$ cat config.mk
export PLATFORM = ihp-sg13g2
export DESIGN_NAME = mux_nx1_rr_flat
export DESIGN_NICKNAME = d
export VERILOG_FILES = /design/src/rtl/mux_nx1_rr_if.sv /design/src/rtl/mux_nx1_rr.sv /design/src/flat_wrapper.sv
export SDC_FILE = /design/constraint.sdc
export NUM_CORES = 1
export LEC_CHECK = 0
export BUFFER_PORTS_ARGS = -buffer_cell sg13g2_buf_2
export CORE_AREA = 22 22 85 88
export CTS_CLUSTER_SIZE = 5
export DETAILED_ROUTE_END_ITERATION = 12
export DIE_AREA = 0 0 107 110
export PLACE_DENSITY = 0.88
export RECOVER_POWER = 25
export SLEW_MARGIN = 0
export SYNTH_ARGS = -nofsm -noshare
export SYNTH_HDL_FRONTEND = slang
export SYNTH_SLANG_ARGS = --single-unit
$ cat constraint.sdc
create_clock -name clk -period 2.8 [get_ports clk]
set_clock_uncertainty 0.05 [all_clocks]
set_input_delay 0.28 -clock clk [delete_from_list [all_inputs] [get_ports clk]]
set_output_delay 0.28 -clock clk [all_outputs]
set_load 0.005 [all_outputs]
$ cat src/rtl/mux_nx1_rr_if.sv
`default_nettype none
// ============================================================================
// Module   : mux_nx1_rr_if
// Brief    : Producer/consumer handshake bundle for the N:1 round-robin mux.
//            Packet lock ports exist only when MUX_PKT_LOCK_EN is defined.
// Revision : 1.0 - initial release
// ============================================================================
interface mux_nx1_rr_if #(
    parameter int WIDTH = 8,
    parameter int N     = 4,
    parameter int SELW  = 2
);
    logic [N*WIDTH-1:0] in_data;
    logic [N-1:0]       in_valid;
    logic [N-1:0]       in_ready;
    logic [WIDTH-1:0]   out_data;
    logic               out_valid;
    logic               out_ready;
    logic [SELW-1:0]    out_src;
`ifdef MUX_PKT_LOCK_EN
    logic [N-1:0]       in_last;
    logic               out_last;

    modport slave (
        input  in_data, in_valid, in_last, out_ready,
        output in_ready, out_data, out_valid, out_src, out_last
    );
    modport master (
        output in_data, in_valid, in_last, out_ready,
        input  in_ready, out_data, out_valid, out_src, out_last
    );
`else
    modport slave (
        input  in_data, in_valid, out_ready,
        output in_ready, out_data, out_valid, out_src
    );
    modport master (
        output in_data, in_valid, out_ready,
        input  in_ready, out_data, out_valid, out_src
    );
`endif
endinterface
`default_nettype wire

$ cat src/rtl/mux_nx1_rr.sv
`default_nettype none
// ============================================================================
// Module   : mux_nx1_rr
// Brief    : N:1 registered mux with valid/ready on every channel, fixed or
//            round-robin selection. MUX_PKT_LOCK_EN adds packet locking.
// Revision : 1.0 - initial release
// ============================================================================
module mux_nx1_rr #(
    parameter int WIDTH = 8,
    parameter int N     = 4,
    parameter int SELW  = 2
) (
    input  wire logic            clk,
    input  wire logic            rst,
    input  wire logic            mode,
    input  wire logic [SELW-1:0] sel,
    mux_nx1_rr_if.slave          bus
);
    localparam int c_NPOW = 1 << SELW;

    // Channels padded to 2**SELW entries so any SELW-bit index is in range.
    wire [WIDTH-1:0]  ch_data [c_NPOW];
    wire [c_NPOW-1:0] valid_pad;
`ifdef MUX_PKT_LOCK_EN
    wire [c_NPOW-1:0] last_pad;
`endif

    for (genvar i = 0; i < c_NPOW; i++) begin : g_ch
        if (i < N) begin : g_used
            assign ch_data[i]   = bus.in_data[i*WIDTH +: WIDTH];
            assign valid_pad[i] = bus.in_valid[i];
`ifdef MUX_PKT_LOCK_EN
            assign last_pad[i]  = bus.in_last[i];
`endif
        end else begin : g_pad
            assign ch_data[i]   = '0;
            assign valid_pad[i] = 1'b0;
`ifdef MUX_PKT_LOCK_EN
            assign last_pad[i]  = 1'b0;
`endif
        end
    end

    logic [WIDTH-1:0]  out_data_q, out_data_d;
    logic [SELW-1:0]   out_src_q, out_src_d;
    logic              out_valid_q, out_valid_d;
    logic [SELW-1:0]   last_q, last_d;

    logic              lock_act;
    logic [SELW-1:0]   lock_ch;
`ifdef MUX_PKT_LOCK_EN
    logic              lock_q, lock_d;
    logic [SELW-1:0]   lock_ch_q, lock_ch_d;
    logic              out_last_q, out_last_d;
    assign lock_act = lock_q;
    assign lock_ch  = lock_ch_q;
`else
    assign lock_act = 1'b0;
    assign lock_ch  = '0;
`endif

    logic              load;
    logic              rr_vld;
    logic [SELW-1:0]   rr_idx;
    logic              grant_vld;
    logic [SELW-1:0]   grant_idx;
    logic              xfer;
    logic [c_NPOW-1:0] ready_pad;

    // Walk from farthest to nearest so the channel right after last wins.
    always_comb begin : p_rr_search
        int idx;
        rr_vld = 1'b0;
        rr_idx = '0;
        idx    = 0;
        for (int k = N; k >= 1; k--) begin
            idx = int'(last_q) + k;
            if (idx >= N) begin
                idx = idx - N;
            end
            if (valid_pad[SELW'(idx)]) begin
                rr_vld = 1'b1;
                rr_idx = SELW'(idx);
            end
        end
    end

    always_comb begin : p_grant
        grant_vld = 1'b0;
        grant_idx = '0;
        if (lock_act) begin
            grant_vld = valid_pad[lock_ch];
            grant_idx = lock_ch;
        end else if (mode) begin
            grant_vld = rr_vld;
            grant_idx = rr_idx;
        end else begin
            grant_vld = (int'(sel) < N) && valid_pad[sel];
            grant_idx = sel;
        end
    end

    assign load = !out_valid_q || bus.out_ready;
    assign xfer = load && grant_vld && !rst;

    always_comb begin : p_ready
        ready_pad = '0;
        if (xfer) begin
            ready_pad[grant_idx] = 1'b1;
        end
    end

    assign bus.in_ready = ready_pad[N-1:0];

    always_comb begin : p_next
        out_data_d  = out_data_q;
        out_src_d   = out_src_q;
        out_valid_d = out_valid_q;
        last_d      = last_q;
        if (xfer) begin
            out_data_d  = ch_data[grant_idx];
            out_src_d   = grant_idx;
            out_valid_d = 1'b1;
            if (mode) begin
                last_d = grant_idx;
            end
        end else if (bus.out_ready) begin
            out_valid_d = 1'b0;
        end
    end

`ifdef MUX_PKT_LOCK_EN
    always_comb begin : p_lock_next
        lock_d     = lock_q;
        lock_ch_d  = lock_ch_q;
        out_last_d = out_last_q;
        if (xfer) begin
            lock_d     = !last_pad[grant_idx];
            lock_ch_d  = grant_idx;
            out_last_d = last_pad[grant_idx];
        end
    end

    always_ff @(posedge clk) begin : p_lock_regs
        if (rst) begin
            lock_q     <= 1'b0;
            lock_ch_q  <= '0;
            out_last_q <= 1'b0;
        end else begin
            lock_q     <= lock_d;
            lock_ch_q  <= lock_ch_d;
            out_last_q <= out_last_d;
        end
    end

    assign bus.out_last = out_last_q;
`endif

    always_ff @(posedge clk) begin : p_regs
        if (rst) begin
            out_data_q  <= '0;
            out_src_q   <= '0;
            out_valid_q <= 1'b0;
            last_q      <= SELW'(N - 1);
        end else begin
            out_data_q  <= out_data_d;
            out_src_q   <= out_src_d;
            out_valid_q <= out_valid_d;
            last_q      <= last_d;
        end
    end

    assign bus.out_data  = out_data_q;
    assign bus.out_src   = out_src_q;
    assign bus.out_valid = out_valid_q;

endmodule
`default_nettype wire

$ cat src/flat_wrapper.sv
// flat-port wrapper written by rule: the top's interface ports become plain ports
module mux_nx1_rr_flat 
#(
    parameter int WIDTH = 8,
    parameter int N     = 4,
    parameter int SELW  = 2
)
  (clk, rst, mode, sel, bus_in_data, bus_in_valid, bus_out_ready, bus_in_ready, bus_out_data, bus_out_valid, bus_out_src);
  mux_nx1_rr_if #(.WIDTH(WIDTH), .N(N), .SELW(SELW)) bus_i ();
  input  wire logic clk;
  input  wire logic rst;
  input  wire logic mode;
  input  wire logic [SELW-1:0] sel;
  input wire logic [$bits(bus_i.in_data)-1:0] bus_in_data;
  input wire logic [$bits(bus_i.in_valid)-1:0] bus_in_valid;
  input wire logic [$bits(bus_i.out_ready)-1:0] bus_out_ready;
  output wire logic [$bits(bus_i.in_ready)-1:0] bus_in_ready;
  output wire logic [$bits(bus_i.out_data)-1:0] bus_out_data;
  output wire logic [$bits(bus_i.out_valid)-1:0] bus_out_valid;
  output wire logic [$bits(bus_i.out_src)-1:0] bus_out_src;
  assign bus_i.in_data = bus_in_data;
  assign bus_i.in_valid = bus_in_valid;
  assign bus_i.out_ready = bus_out_ready;
  assign bus_in_ready = bus_i.in_ready;
  assign bus_out_data = bus_i.out_data;
  assign bus_out_valid = bus_i.out_valid;
  assign bus_out_src = bus_i.out_src;
  mux_nx1_rr #(.WIDTH(WIDTH), .N(N), .SELW(SELW)) u_core (.clk(clk), .rst(rst), .mode(mode), .sel(sel), .bus(bus_i));
endmodule
==> results_dict.tcl, run 1 <==
set metrics [dict create \
    status "completed" \
    r2r-start "u_core.last_q[0]" \
    cts.hold.buffers_added 0 \
    synth_cells 142 \
    cts_resized 0 \
    start_kind "flop" \
    worstHoldEndpoint "u_core.bus.out_valid" \
    grt_max_degree 9 \
    yosysWarnings 1 \
    fp-row-count 17 \
    grt_overflow_total 0 \
    layout.nets 258 \
    routedWlPerCell_um 22.8 \
    critical_path.top_delay_family "buffers and inverters" \
    core_area_sq_um 4040 \
    synth_area_sq_um 2030 \
    finalHoldViolCount 0 \
    ir_drop_mv 7.24 \
    dp.cells 211 \
    grt_usage_pct 5.88 \
    worst_pin_slew_ns 0.210 \
    slew-limit-headroom_pct 91.6 \
    cp_slowest_cell "dfrbpq_1" \
    clockBufferDepth 2 \
    initial_core_util_pct 50.2 \
    port_buffers 56 \
    drc 0 \
    setup_slack_ns 0.943 \
    clock.fmax_ghz 0.539 \
    antenna_found_initial 0 \
    syn_to_final_growth_pct 24.7 \
    powerDensity_nw_per_um2 180 \
    power_leakage_nw 107 \
    crit_start "u_core.last_q[0]" \
    antennaDiodeCount 0 \
    taps 0 \
    final_util_pct 62.6 \
    drive_gt1_share_pct 25.6 \
    gp_congestion 0.518 \
    numClockSinks 13 \
    setup_violations 0 \
    fin_tns_setup_ns 0 \
    worstPathMaxFanout 6 \
    synth.distinct_cells 27 \
    first_pass_iters 4 \
    postSynthAreaPerCell_sq_um 14.3 \
    ys_seq_elements 13 \
    period_needed_ns 1.86 \
    cp-end-kind "output pin" \
    hold_path.startpoint "rst" \
    cts_setup_buffers 0 \
    holdPathStages 2 \
    pre_cts_ws_ns 1.00 \
    die_area_sq_um 11800 \
    crit_arrival_ns 1.53 \
    r2r_cells 8 \
    dieWidth_um 107 \
    r2r_setup_slack_ns 1.28 \
    finalNonFillerCells 215 \
    grt_pass1_wl_mm 7.49 \
    wl_mm 4.90 \
    slew_viol_final 0 \
    dieHeight_um 110 \
    critical_path_buf_inv_count 3 \
    period_share_pct 66.3 \
    hold_class "in2reg" \
    cp_common_cell "buf_1" \
    drt-initial-drc-count 40 \
    cts-root-buf "buf_2" \
    crit_chain "buf_1 -> nand2_1 -> o21ai_1 -> or2_1 -> buf_1 -> nand3_1 -> a21oi_1 -> buf_2" \
    vias 1162 \
    fanout_violations 0 \
    rsz0062_at_grt "no" \
    dpl.hpwl_mm 4.27 \
    tritoncts "done" \
    detail-route-antenna-nets 0 \
    clock_latency_ns 0.17 \
    reg2reg_to "u_core.bus.out_data[5]" \
    cts_buffers 3 \
    critical_path_class "reg2out" \
    grt_pass1_vias 1179 \
    seq_area_frac_synth_pct 31.4 \
    clk_pin_slew_ns 0.07 \
    htree_levels 1 \
    ios 57 \
    drv_cap 0 \
    vias_per_cell 5.40 \
    slowest_delay_ns 0.24 \
    crit_required_ns 2.47 \
]
stage by stage:
step | power, W | instance area, sq um | hold WS [ns]
3_5_place_dp | 0.000401 | 2510 | 0.241
6_report | 0.000456 | 2530 | 0.183
2_1_floorplan | 0.000365 | 2110 | 0.229
3_3_place_gp | 0.000398 | 2510 | 0.236
4_1_cts | 0.000460 | 2540 | 0.177
5_1_grt | 0.000478 | 2530 | 0.162
power breakdown:
group | internal, W | switching [W]
Combinational | 0.0000617 | 0.0000590
Sequential | 0.000267 | 0.00000745
Clock | 0.0000226 | 0.0000381
worst max-delay path by stage:
| stage | slack, ns | cells past startpoint | endpoint |
|---|---|---|---|
| after floorplan | 1.39 | 8 | bus_in_ready[1] |
| after global placement | 1.03 | 9 | bus_in_ready[3] |
| after detailed placement | 1.00 | 9 | bus_in_ready[2] |
| after CTS | 0.94 | 8 | bus_in_ready[1] |
| after global routing | 0.82 | 8 | bus_in_ready[1] |
| final | 0.94 | 8 | bus_in_ready[1] |
area by class of cell:
class                           instances  area, sq um
Tie cell                               13         94.3
Timing Repair Buffer                   67          575
Multi-Input combinational cell        105         1120
Clock inverter                          1         5.44
Inverter                               13         70.8
Clock buffer                            3         27.2
Sequential cell                        13          637
Fill cell                             227         1510
sequential cells by signal, indices dropped and copies added (netlist names):
signal,cells
u_core.last_q,2
u_core.bus.out_valid,1
u_core.bus.out_src,2
u_core.bus.out_data,8
cells in the mapped netlist:
library cell / number / area [sq um]
a21oi_1: 6 / 54.4
tiehi: 1 / 7.26
mux2_2: 1 / 20.0
mux2_1: 8 / 145
or2_1: 4 / 36.3
mux4_1: 1 / 38.1
a221oi_1: 8 / 116
and2_1: 10 / 90.7
buf_4: 3 / 43.5
dfrbpq_1: 13 / 637
a21oi_2: 1 / 14.5
buf_8: 6 / 142
nor2b_1: 4 / 36.3
nor2_1: 13 / 94.3
and4_1: 1 / 14.5
nand2_2: 1 / 10.9
nor3_1: 1 / 9.07
a22oi_1: 11 / 119
buf_2: 1 / 9.07
nand2_1: 7 / 50.8
o21ai_1: 16 / 145
nand2b_1: 5 / 45.4
nand3b_1: 2 / 25.4
inv_1: 13 / 70.8
nand3_1: 3 / 27.2
a21o_1: 1 / 12.7
nand4_1: 1 / 10.9
layer usage:
layer / routed length (um) / vias to the layer above / GRT usage (%)
Metal5: 0 / - / 0
Metal2: 2810 / 493 / 15.7
Metal1: - / 643 / -
Metal4: 85 / 0 / 0
Metal3: 2000 / 26 / 8.57
kinds of logic (layout without fill, tap and decap cells):
group                  after synthesis  after routing  synth area share, %
buffers and inverters               23             84                 13.1
other                                1             13                0.358
AO/OA/AOI/OAI                       43             43                 22.8
flip-flops                          13             13                 31.4
multiplexers                        10             10                 10.0
AND/OR/NAND/NOR                     52             52                 22.3
placed cells by master (no fill, tap or decap), types with 2 or more instances in the layout:
cell type / n
nand2b_1: 5
nand3_1: 3
a22oi_1: 11
nor2_1: 13
nand3b_1: 2
o21ai_1: 16
nor2b_1: 4
or2_1: 4
a221oi_1: 8
a21oi_1: 6
inv_1: 14
mux2_1: 8
buf_1: 18
buf_2: 52
and2_1: 10
dfrbpq_1: 13
tiehi: 13
nand2_1: 7
(Power assumes the default switching activity.)
==> run 2, diff against run 1 <==
Settings changed: CORE_AREA 22 22 85 88 to default, CORE_MARGIN from default to 22, CORE_UTILIZATION from default to 49, DIE_AREA 0 0 107 110 to default, PLACE_DENSITY 0.88 to 0.84.
Clock period 2.8 ns to 1.9 ns, I/O delays scaled along.
==> run 2 against run 1 <==
  * Wire length up 12%
  * Cell count unchanged
  * Worst setup slack worse by 0.70 ns
  * Register-to-register slack worse by 0.92 ns
  * First-iteration DRC count up 98%
  * Flip-flop and latch count unchanged
  * Final area up 0.72%
  * Clock power up 57%
  * Total power up 50%
  * Combinational power up 53%
  * Largest cell class unchanged
==> results_dict.tcl, run 2 (synthesized netlist as in run 1, its figures left out) <==
set metrics [dict create \
    status "completed" \
    tritoncts "done" \
    die_area_sq_um 11700 \
    crit_arrival_ns 1.41 \
    multi_input_area_sq_um 1120 \
    wl_metal3_mm 2.40 \
    slew-limit-headroom_pct 88.7 \
    cts.hold.buffers_added 0 \
    syn_to_final_growth_pct 25.6 \
    hold_path.startpoint "rst" \
    drt-initial-drc-count 79 \
    reg2reg_to "u_core.bus.out_data[0]" \
    cts-root-buf "buf_2" \
    htree_levels 1 \
    pre_cts_ws_ns 0.263 \
    drv_cap 0 \
    clockBufferDepth 2 \
    grt_overflow_total 0 \
    period_needed_ns 1.65 \
    clk_pin_slew_ns 0.08 \
    grt_pass1_wl_mm 8.29 \
    grt_max_degree 9 \
    slew_viol_final 0 \
    crit_path_end "bus_in_ready[0]" \
    taps 0 \
    routedWlPerCell_um 25.6 \
    r2r_setup_slack_ns 0.36 \
    fin_tns_setup_ns 0 \
    final_cell_mix "buf_2, o21ai_1, buf_1" \
    detail-route-antenna-nets 0 \
    gp_congestion 0.578 \
    wl_mm 5.51 \
    crit_required_ns 1.66 \
    cts_setup_buffers 0 \
    antenna_found_initial 0 \
    powerDensity_nw_per_um2 268 \
    period_share_pct 87.0 \
    fillers 229 \
    setup_violations 0 \
    vias 1270 \
    antennaDiodeCount 0 \
    largest_reg_flops 8 \
    drive_gt1_share_pct 26.5 \
    cts_resized 0 \
    critical_path_class "reg2out" \
    ir_drop_mv 2.09 \
    numClockSinks 13 \
    dpl.hpwl_mm 4.81 \
    dieWidth_um 108 \
    fanout_violations 0 \
    dieHeight_um 108 \
    drc 0 \
    r2r-start "u_core.last_q[1]" \
    grt_usage_pct 6.33 \
    hold_class "in2reg" \
    finalHoldViolCount 0 \
    cts_buffers 3 \
    setup_slack_ns 0.247 \
    core_area_sq_um 3860 \
    rsz0062_at_grt "no" \
    crit_start "u_core.last_q[1]" \
    wl_metal4_um 329 \
    power_leakage_nw 92.0 \
    layout.nets 258 \
    grt_pass1_vias 1259 \
    cp-end-kind "output pin" \
    final_common_cell "buf_2" \
    worstPathMaxFanout 8 \
    ios 57 \
    clock_latency_ns 0.17 \
    wl_metal2_mm 2.78 \
    regArea_sq_um 637 \
    port_buffers 56 \
    worst_pin_slew_ns 0.283 \
    initial_core_util_pct 52.5 \
    r2r_cells 8 \
    start_kind "flop" \
    fp-row-count 16 \
    first_pass_iters 4 \
    vias_per_cell 5.91 \
    clock.fmax_ghz 0.605 \
]
==> run 2: final cells by class <==
class	count	area share [%]
multi-input combinational	105	43.9
sequential	13	25.0
timing repair buffer	67	23.3
tie	13	3.71
inverter	13	2.78
clock buffer	3	1.07
clock inverter	1	0.214
==> run 2: metal layers <==
metal | track usage (%) | up-vias | part of all wire, %
Metal1 | - | 644 | -
Metal2 | 16.4 | 560 | 50
Metal3 | 9.77 | 66 | 44
Metal4 | 0 | 0 | 6.0
Metal5 | 0 | - | 0
==> run 2: report_power, final <==
part	switching (W)	internal, W
Clock	0.0000618	0.0000336
Sequential	0.0000101	0.000392
Combinational	0.0000906	0.0000947
Total	0.000162	0.000520
==> run 2: worst min-delay path by stage <==
stage,to,slack (ns),depth (start not counted)
6_report,u_core.bus.out_valid,0.10,2
3_3_place_gp,u_core.bus.out_src[0],0.24,2
2_1_floorplan,u_core.bus.out_src[0],0.19,1
4_1_cts,u_core.bus.out_valid,0.10,2
5_1_grt,u_core.bus.out_valid,0.09,2
3_5_place_dp,u_core.bus.out_src[0],0.26,2
==> run 2: worst max-delay path: stages, from the launching register on <==
cell      delay (ns)
dfrbpq_1        0.28
nand3b_1        0.14
and2_1          0.10
a22oi_1         0.17
nand2_2         0.22
buf_1           0.16
nor2_1          0.08
buf_2           0.10
==> run 2: stage by stage <==
step	utilization, %	cells	hold WS [ns]	total power, W	instance area (sq um)
5_1_grt	65.9	215	0.0886	0.000715	2550
2_1_floorplan	-	154	0.193	0.000537	2110
3_5_place_dp	65.4	211	0.257	0.000598	2530
4_1_cts	66.3	215	0.102	0.000684	2560
6_report	65.9	215	0.101	0.000683	2550
3_3_place_gp	65.4	211	0.236	0.000590	2530
